<file path="config.mk">
export PLATFORM = asap7
export DESIGN_NAME = e1chbuf
export DESIGN_NICKNAME = d
export VERILOG_FILES = /design/src/rtl/e1chbuf.sv
export SDC_FILE = /design/constraint.sdc
export NUM_CORES = 2
export LEC_CHECK = 0
export ABC_CLOCK_PERIOD_IN_PS = 1653
export BUFFER_PORTS_ARGS = -buffer_cell BUFx4_ASAP7_75t_R
export CORE_MARGIN = 1
export CORE_UTILIZATION = 41
export CORNER = WC
export CTS_CLUSTER_DIAMETER = 25
export CTS_CLUSTER_SIZE = 24
export DETAILED_ROUTE_END_ITERATION = 8
export SLEW_MARGIN = 25
export SYNTH_ARGS = -nofsm -noshare
export SYNTH_HDL_FRONTEND = slang
export SYNTH_SLANG_ARGS = --single-unit
export TNS_END_PERCENT = 20
</file>
<file path="constraint.sdc">
# times in ps, capacitances in fF
create_clock -name clk -period 1653 [get_ports clk]
set_input_delay 330.6 -clock clk [delete_from_list [all_inputs] [get_ports clk]]
set_output_delay 330.6 -clock clk [all_outputs]
set_load 3 [all_outputs]
</file>
<file path="src/rtl/e1chbuf.sv">
// e1chbuf: per-channel elastic byte buffer (21 circular FIFOs in one RAM) with ovf/udf pulses.
// Optional sticky per-channel alarms when E1CHBUF_ALARM_EN is defined.
module e1chbuf #(
  parameter int WID = 8,
  parameter int DEPTH_BIT = 3,
  localparam int NCHANEL = 21,
  localparam int CHNBIT = 5
) (
  input  logic                 clk,
  input  logic                 rst,
  input  logic [CHNBIT-1:0]    iid,
  input  logic [WID-1:0]       di,
  input  logic                 divld,
  input  logic [CHNBIT-1:0]    rid,
  input  logic                 rreq,
  output logic [WID-1:0]       dout,
  output logic                 dovld,
  output logic [DEPTH_BIT:0]   fill,
  output logic                 ovf,
  output logic                 udf
`ifdef E1CHBUF_ALARM_EN
  ,
  input  logic                 almclr,
  output logic [NCHANEL-1:0]   ovfalm,
  output logic [NCHANEL-1:0]   udfalm
`endif
);
  localparam int DEPTH = 1 << DEPTH_BIT;
  localparam logic [DEPTH_BIT:0] FULL = (DEPTH_BIT+1)'(DEPTH);
  logic [WID-1:0] mem [NCHANEL*DEPTH];
  logic [DEPTH_BIT-1:0] wp [NCHANEL];
  logic [DEPTH_BIT-1:0] rp [NCHANEL];
  logic [DEPTH_BIT:0] cnt [NCHANEL];
  logic wv, rv, wok, rok;
  always_comb begin
    wv = divld && (iid < CHNBIT'(NCHANEL));
    rv = rreq && (rid < CHNBIT'(NCHANEL));
    wok = wv && (cnt[iid] != FULL);
    rok = rv && (cnt[rid] != '0);
  end
  // Full/empty use start-of-cycle counts, so write and read never hit the same RAM slot.
  always_ff @(posedge clk)
    if (wok) mem[{iid, wp[iid]}] <= di;
  always_ff @(posedge clk or posedge rst)
    if (rst) begin
      for (int c = 0; c < NCHANEL; c++) begin
        wp[c] <= '0;
        rp[c] <= '0;
        cnt[c] <= '0;
      end
      dout <= '0;
      dovld <= 1'b0;
      fill <= '0;
      ovf <= 1'b0;
      udf <= 1'b0;
    end else begin
      for (int c = 0; c < NCHANEL; c++) begin
        if (wok && iid == CHNBIT'(c)) wp[c] <= wp[c] + DEPTH_BIT'(1);
        if (rok && rid == CHNBIT'(c)) rp[c] <= rp[c] + DEPTH_BIT'(1);
        if ((wok && iid == CHNBIT'(c)) != (rok && rid == CHNBIT'(c)))
          cnt[c] <= (wok && iid == CHNBIT'(c)) ? cnt[c] + (DEPTH_BIT+1)'(1) : cnt[c] - (DEPTH_BIT+1)'(1);
      end
      dout <= rok ? mem[{rid, rp[rid]}] : '0;
      dovld <= rok;
      fill <= rv ? cnt[rid] : '0;
      ovf <= wv && !wok;
      udf <= rv && !rok;
    end
`ifdef E1CHBUF_ALARM_EN
  logic [NCHANEL-1:0] ovfset, udfset;
  always_comb begin
    ovfset = (wv && !wok) ? NCHANEL'(1) << iid : '0;
    udfset = (rv && !rok) ? NCHANEL'(1) << rid : '0;
  end
  // A new event in the clear cycle still latches.
  always_ff @(posedge clk or posedge rst)
    if (rst) begin
      ovfalm <= '0;
      udfalm <= '0;
    end else begin
      ovfalm <= (almclr ? '0 : ovfalm) | ovfset;
      udfalm <= (almclr ? '0 : udfalm) | udfset;
    end
`endif
endmodule
</file>
<file path="asap7_excerpts/config.mk">
# From asap7/config.mk (excerpt)
# The design's config.mk overrides what is set with ?=.
export DONT_USE_CELLS          = *x1p*_ASAP7* *xp*_ASAP7*
export DONT_USE_CELLS          += SDF* ICG*
export IO_PLACER_H             ?= M4
export IO_PLACER_V             ?= M5
export MIN_ROUTING_LAYER       ?= M2
export MIN_CLK_ROUTING_LAYER   ?= M4
export MAX_ROUTING_LAYER       ?= M7
</file>
<file path="asap7_excerpts/tech.lef">
# From asap7/lef/asap7_tech_1x_201209.lef (excerpt)
LAYER M2
  TYPE ROUTING ;
  DIRECTION HORIZONTAL ;
  WIDTH 0.018 ;
  PITCH 0.045 0.036 ;
END M2
LAYER M3
  TYPE ROUTING ;
  DIRECTION VERTICAL ;
  PITCH 0.036 ;
  WIDTH 0.018 ;
END M3
LAYER M4
  TYPE ROUTING ;
  DIRECTION HORIZONTAL ;
  PITCH 0.048 ;
  WIDTH 0.024 ;
END M4
LAYER M5
  TYPE ROUTING ;
  DIRECTION VERTICAL ;
  PITCH 0.048 ;
  WIDTH 0.024 ;
END M5
LAYER M6
  TYPE ROUTING ;
  DIRECTION HORIZONTAL ;
  PITCH 0.064 ;
  WIDTH 0.032 ;
END M6
LAYER M7
  TYPE ROUTING ;
  DIRECTION VERTICAL ;
  PITCH 0.064 ;
  WIDTH 0.032 ;
  TYPE ROUTING ;
  DIRECTION VERTICAL ;
END M7
# From asap7/lef/asap7sc7p5t_28_R_1x_220121a.lef (excerpt)
SITE asap7sc7p5t
  CLASS CORE ;
  SIZE 0.054 BY 0.270 ;
END asap7sc7p5t
</file>
<file path="asap7_excerpts/setRC.tcl">
# From asap7/setRC.tcl (excerpt)
# Resistance in kohm and capacitance in fF, per um of wire. Final timing uses extracted values instead.
set_layer_rc -layer M2 -resistance 4.62311E-02 -capacitance 1.84542E-01
set_layer_rc -layer M3 -resistance 3.63251E-02 -capacitance 1.53955E-01
set_layer_rc -layer M4 -resistance 2.03083E-02 -capacitance 1.89434E-01
set_layer_rc -layer M5 -resistance 1.93005E-02 -capacitance 1.71593E-01
set_layer_rc -layer M6 -resistance 1.18619E-02 -capacitance 1.76146E-01
set_layer_rc -layer M7 -resistance 1.25311E-02 -capacitance 1.47030E-01
set_wire_rc -signal -resistance 3.23151E-02 -capacitance 1.73323E-01
set_wire_rc -clock -resistance 5.13971E-02 -capacitance 1.44549E-01
</file>
<file path="asap7_excerpts/cells.lib">
/* Excerpt of the cell library that the flow read, with its values unchanged. It holds, for a
   selection of cell families, the type with the most total area after synthesis. It also covers
   part of the worst setup path after synthesis. Delay tables are given for some arcs of that path.
   Where several tables fit an arc's edges, the slowest sets its delay; tables that set no delay on
   this path are left out. Units and nominal conditions, the same in each file, are given once.
   Everything else is left out. */
/* asap7/lib/NLDM/asap7sc7p5t_AO_RVT_SS_nldm_211120.lib.gz */
library (asap7sc7p5t_AO_RVT_SS_nldm_211120) {
  delay_model : table_lookup;
  capacitive_load_unit (1,ff);
  leakage_power_unit : "1pW";
  time_unit : "1ps";
  voltage_unit : "1V";
  nom_temperature : 100;
  nom_voltage : 0.63;
  operating_conditions (PVT_0P63V_100C) {
    process : 1;
    temperature : 100;
    voltage : 0.63;
  }
  lu_table_template (delay_template_7x7_x1) {
    variable_1 : input_net_transition;
    variable_2 : total_output_net_capacitance;
  }
  cell (AO21x1_ASAP7_75t_R) {
    area : 0.08748;
    leakage_power () {
      value : 1595.57;
    }
    pin (Y) {
      direction : output;
      function : "(A1 * A2) + (B)";
      max_capacitance : 46.08;
    }
    pin (A1) {
      direction : input;
      capacitance : 0.514506;
      rise_capacitance : 0.514506;
      fall_capacitance : 0.50706;
    }
    pin (A2) {
      direction : input;
      capacitance : 0.528252;
      rise_capacitance : 0.528014;
      fall_capacitance : 0.528252;
    }
    pin (B) {
      direction : input;
      capacitance : 0.529141;
      rise_capacitance : 0.525341;
      fall_capacitance : 0.529141;
    }
  }
  cell (AOI211x1_ASAP7_75t_R) {
    area : 0.17496;
    pin (Y) {
      direction : output;
      function : "(!A1 * !B * !C) + (!A2 * !B * !C)";
      max_capacitance : 46.08;
      timing () {
        related_pin : "A1";
        timing_sense : negative_unate;
        timing_type : combinational;
        cell_fall (delay_template_7x7_x1) {
          index_1 ("5, 10, 20, 40, 80, 160, 320");
          index_2 ("0.72, 1.44, 2.88, 5.76, 11.52, 23.04, 46.08");
          values ( \
            "20.0513, 26.5574, 39.3352, 64.6079, 114.926, 215.311, 415.942", \
            "21.3369, 27.8431, 40.6464, 65.9334, 116.217, 216.664, 417.283", \
            "23.917, 30.4087, 43.3054, 68.5675, 118.867, 219.301, 419.899", \
            "29.0513, 35.7462, 48.6161, 73.9277, 124.267, 224.725, 425.278", \
            "37.3267, 45.2822, 59.1194, 84.3061, 134.562, 235.325, 435.829", \
            "50.3652, 59.7646, 76.7004, 105.448, 156.728, 257.14, 457.487", \
            "69.8661, 82.2833, 103.992, 139.109, 197.706, 300.8, 500.796" \
          );
        }
      }
    }
    pin (A1) {
      direction : input;
      capacitance : 0.760731;
      rise_capacitance : 0.758134;
      fall_capacitance : 0.760731;
    }
    pin (A2) {
      direction : input;
      capacitance : 0.842862;
      rise_capacitance : 0.833361;
      fall_capacitance : 0.842862;
    }
    pin (B) {
      direction : input;
      capacitance : 0.820116;
      rise_capacitance : 0.811382;
      fall_capacitance : 0.820116;
    }
    pin (C) {
      direction : input;
      capacitance : 0.904409;
      rise_capacitance : 0.904409;
      fall_capacitance : 0.901558;
    }
  }
}
/* asap7/lib/NLDM/asap7sc7p5t_INVBUF_RVT_SS_nldm_220122.lib.gz */
library (asap7sc7p5t_INVBUF_RVT_SS_nldm_211120) {
  cell (BUFx2_ASAP7_75t_R) {
    area : 0.0729;
    leakage_power () {
      value : 1885.9;
    }
    pin (Y) {
      direction : output;
      function : "A";
      max_capacitance : 92.16;
    }
    pin (A) {
      direction : input;
      capacitance : 0.5065;
      rise_capacitance : 0.5065;
      fall_capacitance : 0.506375;
    }
  }
}
/* asap7/lib/NLDM/asap7sc7p5t_OA_RVT_SS_nldm_211120.lib.gz */
library (asap7sc7p5t_OA_RVT_SS_nldm_211120) {
  lu_table_template (delay_template_7x7_x1) {
    variable_1 : input_net_transition;
    variable_2 : total_output_net_capacitance;
  }
  cell (OA211x2_ASAP7_75t_R) {
    area : 0.11664;
    pin (Y) {
      direction : output;
      function : "(A1 * B * C) + (A2 * B * C)";
      max_capacitance : 92.16;
      timing () {
        related_pin : "C";
        timing_sense : positive_unate;
        timing_type : combinational;
        when : "(A1 * A2 * B)";
        cell_fall (delay_template_7x7_x1) {
          index_1 ("5, 10, 20, 40, 80, 160, 320");
          index_2 ("1.44, 2.88, 5.76, 11.52, 23.04, 46.08, 92.16");
          values ( \
            "55.3076, 61.622, 71.4805, 87.7391, 116.997, 173.55, 285.534", \
            "56.8892, 63.1709, 73.0247, 89.2667, 118.586, 175.052, 287.016", \
            "60.2558, 66.5479, 76.3532, 92.6877, 122.004, 178.452, 290.452", \
            "67.6786, 73.9354, 83.786, 100.105, 129.462, 185.945, 297.911", \
            "82.7357, 88.9136, 98.7675, 115.105, 144.441, 200.895, 312.886", \
            "109.168, 115.834, 126.065, 142.508, 171.878, 228.248, 340.224", \
            "146.833, 154.321, 165.662, 183.218, 213.314, 269.73, 381.673" \
          );
        }
      }
    }
    pin (A1) {
      direction : input;
      capacitance : 0.452518;
      rise_capacitance : 0.450054;
      fall_capacitance : 0.452518;
    }
    pin (A2) {
      direction : input;
      capacitance : 0.481403;
      rise_capacitance : 0.481403;
      fall_capacitance : 0.480953;
    }
    pin (B) {
      direction : input;
      capacitance : 0.364942;
      rise_capacitance : 0.364942;
      fall_capacitance : 0.359935;
    }
    pin (C) {
      direction : input;
      capacitance : 0.375156;
      rise_capacitance : 0.375156;
      fall_capacitance : 0.368269;
    }
  }
  cell (OA21x2_ASAP7_75t_R) {
    area : 0.10206;
    leakage_power () {
      value : 2495.68;
    }
    pin (Y) {
      direction : output;
      function : "(A1 * B) + (A2 * B)";
      max_capacitance : 92.16;
    }
    pin (A1) {
      direction : input;
      capacitance : 0.513005;
      rise_capacitance : 0.508331;
      fall_capacitance : 0.513005;
    }
    pin (A2) {
      direction : input;
      capacitance : 0.542924;
      rise_capacitance : 0.542924;
      fall_capacitance : 0.542145;
    }
    pin (B) {
      direction : input;
      capacitance : 0.531608;
      rise_capacitance : 0.531608;
      fall_capacitance : 0.525547;
    }
  }
}
/* asap7/lib/NLDM/asap7sc7p5t_SEQ_RVT_SS_nldm_220123.lib */
library (asap7sc7p5t_SEQ_RVT_SS_nldm_220123) {
  cell (DFFHQNx1_ASAP7_75t_R) {
    area : 0.2916;
    leakage_power () {
      value : 3148.24;
    }
    pin (QN) {
      direction : output;
      function : "IQN";
      max_capacitance : 46.08;
    }
    pin (CLK) {
      direction : input;
      capacitance : 0.446638;
      rise_capacitance : 0.446567;
      fall_capacitance : 0.446638;
    }
    pin (D) {
      direction : input;
      capacitance : 0.524726;
      rise_capacitance : 0.524726;
      fall_capacitance : 0.518657;
    }
    ff (IQN,IQNN) {
      clocked_on : "CLK";
      next_state : "!D";
    }
  }
}
/* asap7/lib/NLDM/asap7sc7p5t_SIMPLE_RVT_SS_nldm_211120.lib.gz */
library (asap7sc7p5t_SIMPLE_RVT_SS_nldm_211120) {
  cell (NAND2x1_ASAP7_75t_R) {
    area : 0.08748;
    leakage_power () {
      value : 1019.9;
    }
    pin (Y) {
      direction : output;
      function : "(!A) + (!B)";
      max_capacitance : 46.08;
    }
    pin (A) {
      direction : input;
      capacitance : 0.924899;
      rise_capacitance : 0.924899;
      fall_capacitance : 0.89242;
    }
    pin (B) {
      direction : input;
      capacitance : 0.924444;
      rise_capacitance : 0.924352;
      fall_capacitance : 0.924444;
    }
  }
}
</file>
======== After elaboration in Yosys (flattened, before gate mapping) ========
Memories as Yosys holds them, arrays and structs flattened.
Index checks and enable logic that the tools add are counted.
storage, ports and cells
  input bits .............................. 22
  memories kept ........................... 1
  register bits ........................... 225
  logic and storage cells ................. 311
  output and inout bits ................... 15
  RAM bits ................................ 1,344
memories
  memory  words  width  rd ports  clocked after Yosys merged registers in  wr ports  RTL line  RTL
  mem     168    8      1         0                                        1         30        logic [WID-1:0] mem [NCHANEL*DEPTH];
operators by class
  order comparisons ....................... 4
  bitwise gates (word level) .............. 2
  mux-type cells .......................... 37
  equal/unequal tests ..................... 62
  add/subtract/negate cells ............... 84
  reductions and logical operators ........ 53
operators with widths
  operator               number
  $add A3 B1 Y3 const B  42
  $mux W4                26
  $add A4 B1 Y4 const B  21
  $sub A4 B1 Y4 const B  21
  $eq A5 B4 Y1 const B   16
  $eq A5 B5 Y1 const B   10
  $logic_and A1 B1 Y1    48
  $bmux W4 S5            2
  $eq A5 B3 Y1 const B   8
  $bmux W3 S5            2
  $ne A1 B1 Y1           21
  $eq A5 B2 Y1 const B   4
  $ge A6 B6 Y1 const B   2
  $mux W3                4
  $not A5 Y6             2
  $eq A5 B1 Y1 const B   2
  $logic_not A5 Y1       2
  $lt A5 B5 Y1 const B   2
  $mux W8                1
  $ne A4 B4 Y1 const B   1
  $reduce_bool A4 Y1     1
  $logic_not A1 Y1       2
  $mux W1                2

======== Logic depth before layout (Yosys ltp) ========
  word-level depth ........................ 8
  mapped depth ............................ 17

======== Least setup slack after synthesis ========
Ideal clock, no wire load.
  path kind ............................... input-to-reg
  start point ............................. in iid[0]
  end point ............................... reg cnt[70] (netlist bit)
  library setup time ...................... 34.6 ps
  path buffers ............................ 4
  cell stages on the path ................. 17
  data arrival time ....................... 980.1 ps
  required time ........................... 1,618.4 ps
  setup slack ............................. 638.3 ps
  path through ............................ BUFx4f > INVx2 > BUFx4f > OA211x2 > OR3x1 > NAND3x1 > AOI211x1 > BUFx3 > OR4x1 > BUFx6f > OR3x1 > INVx1 > FAx1 > INVx1 > NAND2x1 > OAI22x1 > XNOR2x2
on the way
  cells in the longest elaborated chain, start to end .. 8
  elaborated cells between the ends (all ways) .. 12
  those cells by class .................... 1 x order compare; 3 x eq/ne; 4 x mux; 1 x bitwise; 3 x reduce/logical
ends and longest elaborated chain
  what                                        RTL line  RTL
  from (decl)                                 11        input logic [CHNBIT-1:0] iid,
  $not A5 Y6 (not written as such)            38        wok = wv && (cnt[iid] != FULL);
  $bmux W4 S5                                 38
  $mux W4 (not written as such) (2 in a row)  38
  $ne A4 B4 Y1                                38
  $logic_and A1 B1 Y1                         38
  $logic_and A1 B1 Y1 *                       60, 61
  $mux W4 or $ne A1 B1 Y1 (tied branches)     61, 60
  to (signal, indexed assignment)             61        cnt[c] <= (wok && iid == CHNBIT'(c)) ? cnt[c] + (DEPTH_BIT+1)'(1) : cnt[c] - (DEPTH_BIT+1)'(1);
  to (decl)                                   33        logic [DEPTH_BIT:0] cnt [NCHANEL];
Every way passes the cells marked *; elsewhere a longest branch is shown, timed or not. The select of a mux whose other input is x is not followed.
A chain may end at the register's enable or synchronous reset.

======== Final worst setup path ========
  start point ............................. in rid[0]
  end point ............................... reg dout[4]
on the way
  cells in the longest elaborated chain, start to end .. 7
  elaborated cells between the ends (all ways) .. 13
  those cells by class .................... 1 x order compare; 7 x mux; 1 x bitwise; 3 x reduce/logical; 1 x memory
ends and longest elaborated chain
  what                                                                     RTL line  RTL
  from (decl)                                                              14        input logic [CHNBIT-1:0] rid,
  parallel branches: the longest is 6 deep, another holds $mem_v2 Z168 W8  n/a
  $mux W8 *                                                                63        dout <= rok ? mem[{rid, rp[rid]}] : '0;
  to (signal assigned)                                                     63
  to (decl)                                                                16        output logic [WID-1:0] dout,
Every way passes the cells marked *. The select of a mux whose other input is x is not followed.

======== Cells and area after synthesis, for the excerpt's cell types ========
instances and area
  cell                           number  area (µm²)
  DFFHQNx1                       1,344   391.910
  NAND2x1                        1,163   101.739
  OA21x2                         897     91.548
  AO21x1                         655     57.299
  BUFx2                          725     52.852
  OA211x2                        124     14.463
  AOI211x1                       36      6.299
  types not in the excerpt (43)  4,022   499.190
  total                          8,966   1,215.301

======== Worst setup path after synthesis, arc by arc ========
Ideal clock, no wire load.
launch
  path kind ............................... input-to-reg
  arrival at the input port ............... 330.6 ps
arc by arc
  cell      timing arc  transitions  input transition (ps)  fanout  load capacitance (fF)  arc delay (ps)
  BUFx4f    A->Y        rise->rise   0.0                    9       5.77                   26.8
  INVx2     A->Y        rise->fall   26.4                   3       1.82                   15.3
  BUFx4f    A->Y        fall->fall   15.4                   10      4.92                   33.0
  OA211x2   C->Y        fall->fall   19.6                   1       0.51                   56.1
  OR3x1     B->Y        fall->fall   19.7                   1       1.07                   48.2
  NAND3x1   C->Y        fall->rise   22.4                   1       0.76                   26.9
  AOI211x1  A1->Y       rise->fall   31.0                   3       1.58                   34.6
  BUFx3     A->Y        fall->fall   47.7                   10      5.26                   47.2
  OR4x1     D->Y        fall->fall   25.6                   3       2.14                   71.8
  BUFx6f    A->Y        fall->fall   37.0                   10      5.48                   37.7
  OR3x1     C->Y        fall->fall   17.1                   6       4.48                   68.9
  INVx1     A->Y        fall->rise   54.9                   2       2.25                   36.7
  FAx1      CI->CON     rise->fall   45.6                   1       0.58                   31.8
  INVx1     A->Y        fall->rise   48.2                   2       1.90                   32.2
  NAND2x1   A->Y        rise->fall   39.4                   1       0.90                   19.2
  OAI22x1   B1->Y       fall->rise   26.1                   1       0.86                   23.7
  XNOR2x2   B->Y        rise->rise   37.8                   1       0.53                   39.4
at the end point
  data arrival time ....................... 980.1 ps
  required time ........................... 1,618.4 ps
  setup slack ............................. 638.3 ps

==> results.yml <==
run_status:
  status: "completed"
power:
  power.internal_uw: 1700
  switching_share: 0.286
  pwr-share-clk: 0.284
  comb_power_share: 0.237
  p_per_area_nw_per_um2: 1940
  p_leak_uw: 14.9
  switchingPower_uw: 684
  pwr-share-seq: 0.479
  power_uw: 2400
  ir_drop_mv: 1.04
final_layout:
  stdcell_area_sq_um: 1240
  num-nets-final: 8634
  area_delta_synth_final_pct: 1.70
  antenna_cells: 0
  layout.cells.non_filler: 9217
  final_cell_mix: "DFFHQNx1, NAND2x1, OA21x2"
  drive_gt1_frac: 0.283
  layout_commonest_cell: "DFFHQNx1"
routing:
  via_per_inst: 9.10
  drt_iter0_drc: 2209
  wirelength_um: 31900
  first_pass_iters: 5
  drc: 0
  postRouteAntennaNets: 0
  wl_per_cell_um: 3.46
  vias: 83900
placement:
  place_congestion: 0.586
  io_buffers: 36
  dpl_cell_area_sq_um: 1190
  pre_cts_ws_ps: 293
  dp.cells: 9074
  hpwl_um: 20100
setup_path:
  startpoint_type: "input port"
  critical_path.max_fanout: 42
  cp.required_ps: 1779
  critPathKind: "input port to register"
  cp-end-kind: "register"
  cp_top_family: "simple AND/OR/NAND/NOR gates"
  cpMaxStageDelayCell: "AND4x1"
  crit_arrival_ps: 1380
  max_stage_delay_ps: 149
  path_cells: "BUFx4 > NOR2x1 > AND4x1 > AND2x2 > OR2x2 > OR3x2 > BUFx6f > BUFx2 > NAND2x1 > AO33x2 > OA21x2 > OR4x1 > AO211x2"
  path_buf_inv: 3
sta:
  rsz0062_at_grt: "false"
  finalMaxSlewViolations: 0
  min_period_over_period: 0.759
  timing.setup.tns_ps: 0
  layout_min_cycle_time_ps: 1254
  tightest_slew_ps: 296
  max_freq_mhz: 797
  max_slew_margin: 0.0752
  hold_viol: 0
  final-setup-viol-count: 0
  setup_slack_ps: 399
  fin_worst_skew_ps: 16.9
min_path:
  hold_class: "register to register"
clock_network:
  cts_sinks: 1569
  clk_pin_slew_worst_paths_ps: 24
  cts-root-buf: "BUFx16f"
  post_cts.repair.setup_buffers: 0
  cts_resized: 0
  clk_latency_ps: 144
  cts_tree: "built"
  cts_buffers: 75
  h-tree-depth: 3
  clock_path_buffers: 3
  holdBufCountCts: 0
synth:
  yosysWarnings: 1
  synth-seq-cells: 1569
  synth_area_per_cell_sq_um: 0.136
  yosysTopAreaCell: "DFFHQNx1"
  ys.flop_type: "DFFHQNx1"
  ys_seq_area_frac: 0.393
  synthesis.area_sq_um: 1220
  ys_types: 50
  syn_inst: 8966
  async_reset_ff_frac: 0.143
  synthTopCellsByArea: "DFFHQNx1, NAND2x1, OA21x2"
  synth_top_area_share: 0.322
die:
  die_h_um: 56.4
  core_sq_um: 2950
  die_area_sq_um: 3190
  ios: 37
  start_util: 0.412
  fp.dieW_um: 56.4
  fp-row-count: 201
global_routing:
  grt_pass1_wl_um: 45500
  grt_pass1_vias: 71000
  grt_max_degree: 93
  grt_remaining_overflow: 0
  track_usage: 0.115
run:
  cap_viol_max_count: 0
==> synthesized netlist by cell type, types with 27 or more instances <==
cell type,number
OR3x1,102
AOI211x1,36
DFFASRHQNx1,225
OAI21x1,82
AND3x1,93
XOR2x2,38
OR2x2,115
AO21x1,655
AOI21x1,93
OA21x2,897
AND4x1,328
AO31x2,197
DFFHQNx1,1344
OA211x2,124
BUFx2,725
BUFx3,139
OR4x1,252
AO33x2,63
NOR3x1,27
NOR2x1,532
AND2x2,402
AOI221x1,124
BUFx6f,57
XNOR2x2,122
NAND2x1,1163
OR5x1,74
OA31x2,50
INVx1,580
AO221x1,178
==> worst paths after layout <==
kind | slack, ps | to | cells past startpoint | startpoint
max | 399 | dout[4]$_DFF_PP0_ | 13 | rid[0]
min | 91 | rp[20]$_DFFE_PP0P_ | 1 | rp[20]$_DFFE_PP0P_
max reg2reg | 730 | cnt[34]$_DFFE_PP0P_ | 13 | cnt[72]$_DFFE_PP0P_
min reg2reg | 91 | rp[20]$_DFFE_PP0P_ | 1 | rp[20]$_DFFE_PP0P_
max in group asynchronous | 1001 | rp[24]$_DFFE_PP0P_ | 6 | rst
min in group asynchronous | 248 | cnt[5]$_DFFE_PP0P_ | 2 | rst
==> metal layers <==
metal  global-route usage  wire [um]
M3                  0.232      15400
M6                      0          0
M7                      0          0
M2                  0.282      12600
M4                 0.0283       3400
M5                 0.0151        538
==> logic make-up (layout without fill, tap and decap cells) <==
| kind of cell | count (synthesis) | count (layout) | share of synthesized area |
|---|---|---|---|
| and+or+nand+nor | 3106 | 3106 | 0.235 |
| AOI/OAI and AO/OA | 2579 | 2579 | 0.264 |
| DFF | 1569 | 1569 | 0.393 |
| buffers and inverters | 1527 | 949 | 0.0837 |
| xor gates and xnor gates | 163 | 163 | 0.0215 |
| adders and majority gates | 21 | 21 | 0.00353 |
| other | 1 | 225 | 0.0000360 |
==> final cells by class <==
cell class              count  area (sq um)
fillers                 13700          1720
multi-input cells        5869           636
flip-flops and latches   1569           477
clock buffers              92          34.7
repair buffers            261          32.6
inverters                 590          26.1
well taps                 605          17.6
tie cells                 225          9.84
clock inverters             6          1.57
==> worst reg2reg max path: stages, from the launching register on <==
cell         delay, ps
DFFASRHQNx1        127
NAND2x1             38
OA211x2             58
OA21x2              40
OR5x1               76
AOI211x1            94
OR5x1              135
OR2x2               84
INVx1               52
FAx1                54
INVx1               22
AND4x1              26
AO21x1              35
XNOR2x2             43
==> registers in the layout, indices dropped and copies added, names as in the netlist <==
name,count
cnt,84
udf,1
dout,8
fill,4
dovld,1
rp,63
wp,63
mem,1344
ovf,1
==> power by group through the flow <==
stage,Clock [uW],Sequential [uW],Combinational [uW]
after global placement,0,1170,548
after CTS,682,1150,557
final,679,1150,568
after detailed placement,0,1180,555
after global routing,707,1160,590
after floorplan,0,1160,482
==> metrics by stage <==
| stage | hold slack (ps) | util |
|---|---|---|
| 6_report | 91.2 | 0.419 |
| 5_1_grt | 95.5 | 0.419 |
| 4_1_cts | 91.2 | 0.416 |
| 3_5_place_dp | 89.6 | 0.403 |
| 3_3_place_gp | 90.8 | 0.402 |
| 2_1_floorplan | 86.0 | - |
Note: power is estimated with default switching activity, not from simulation.
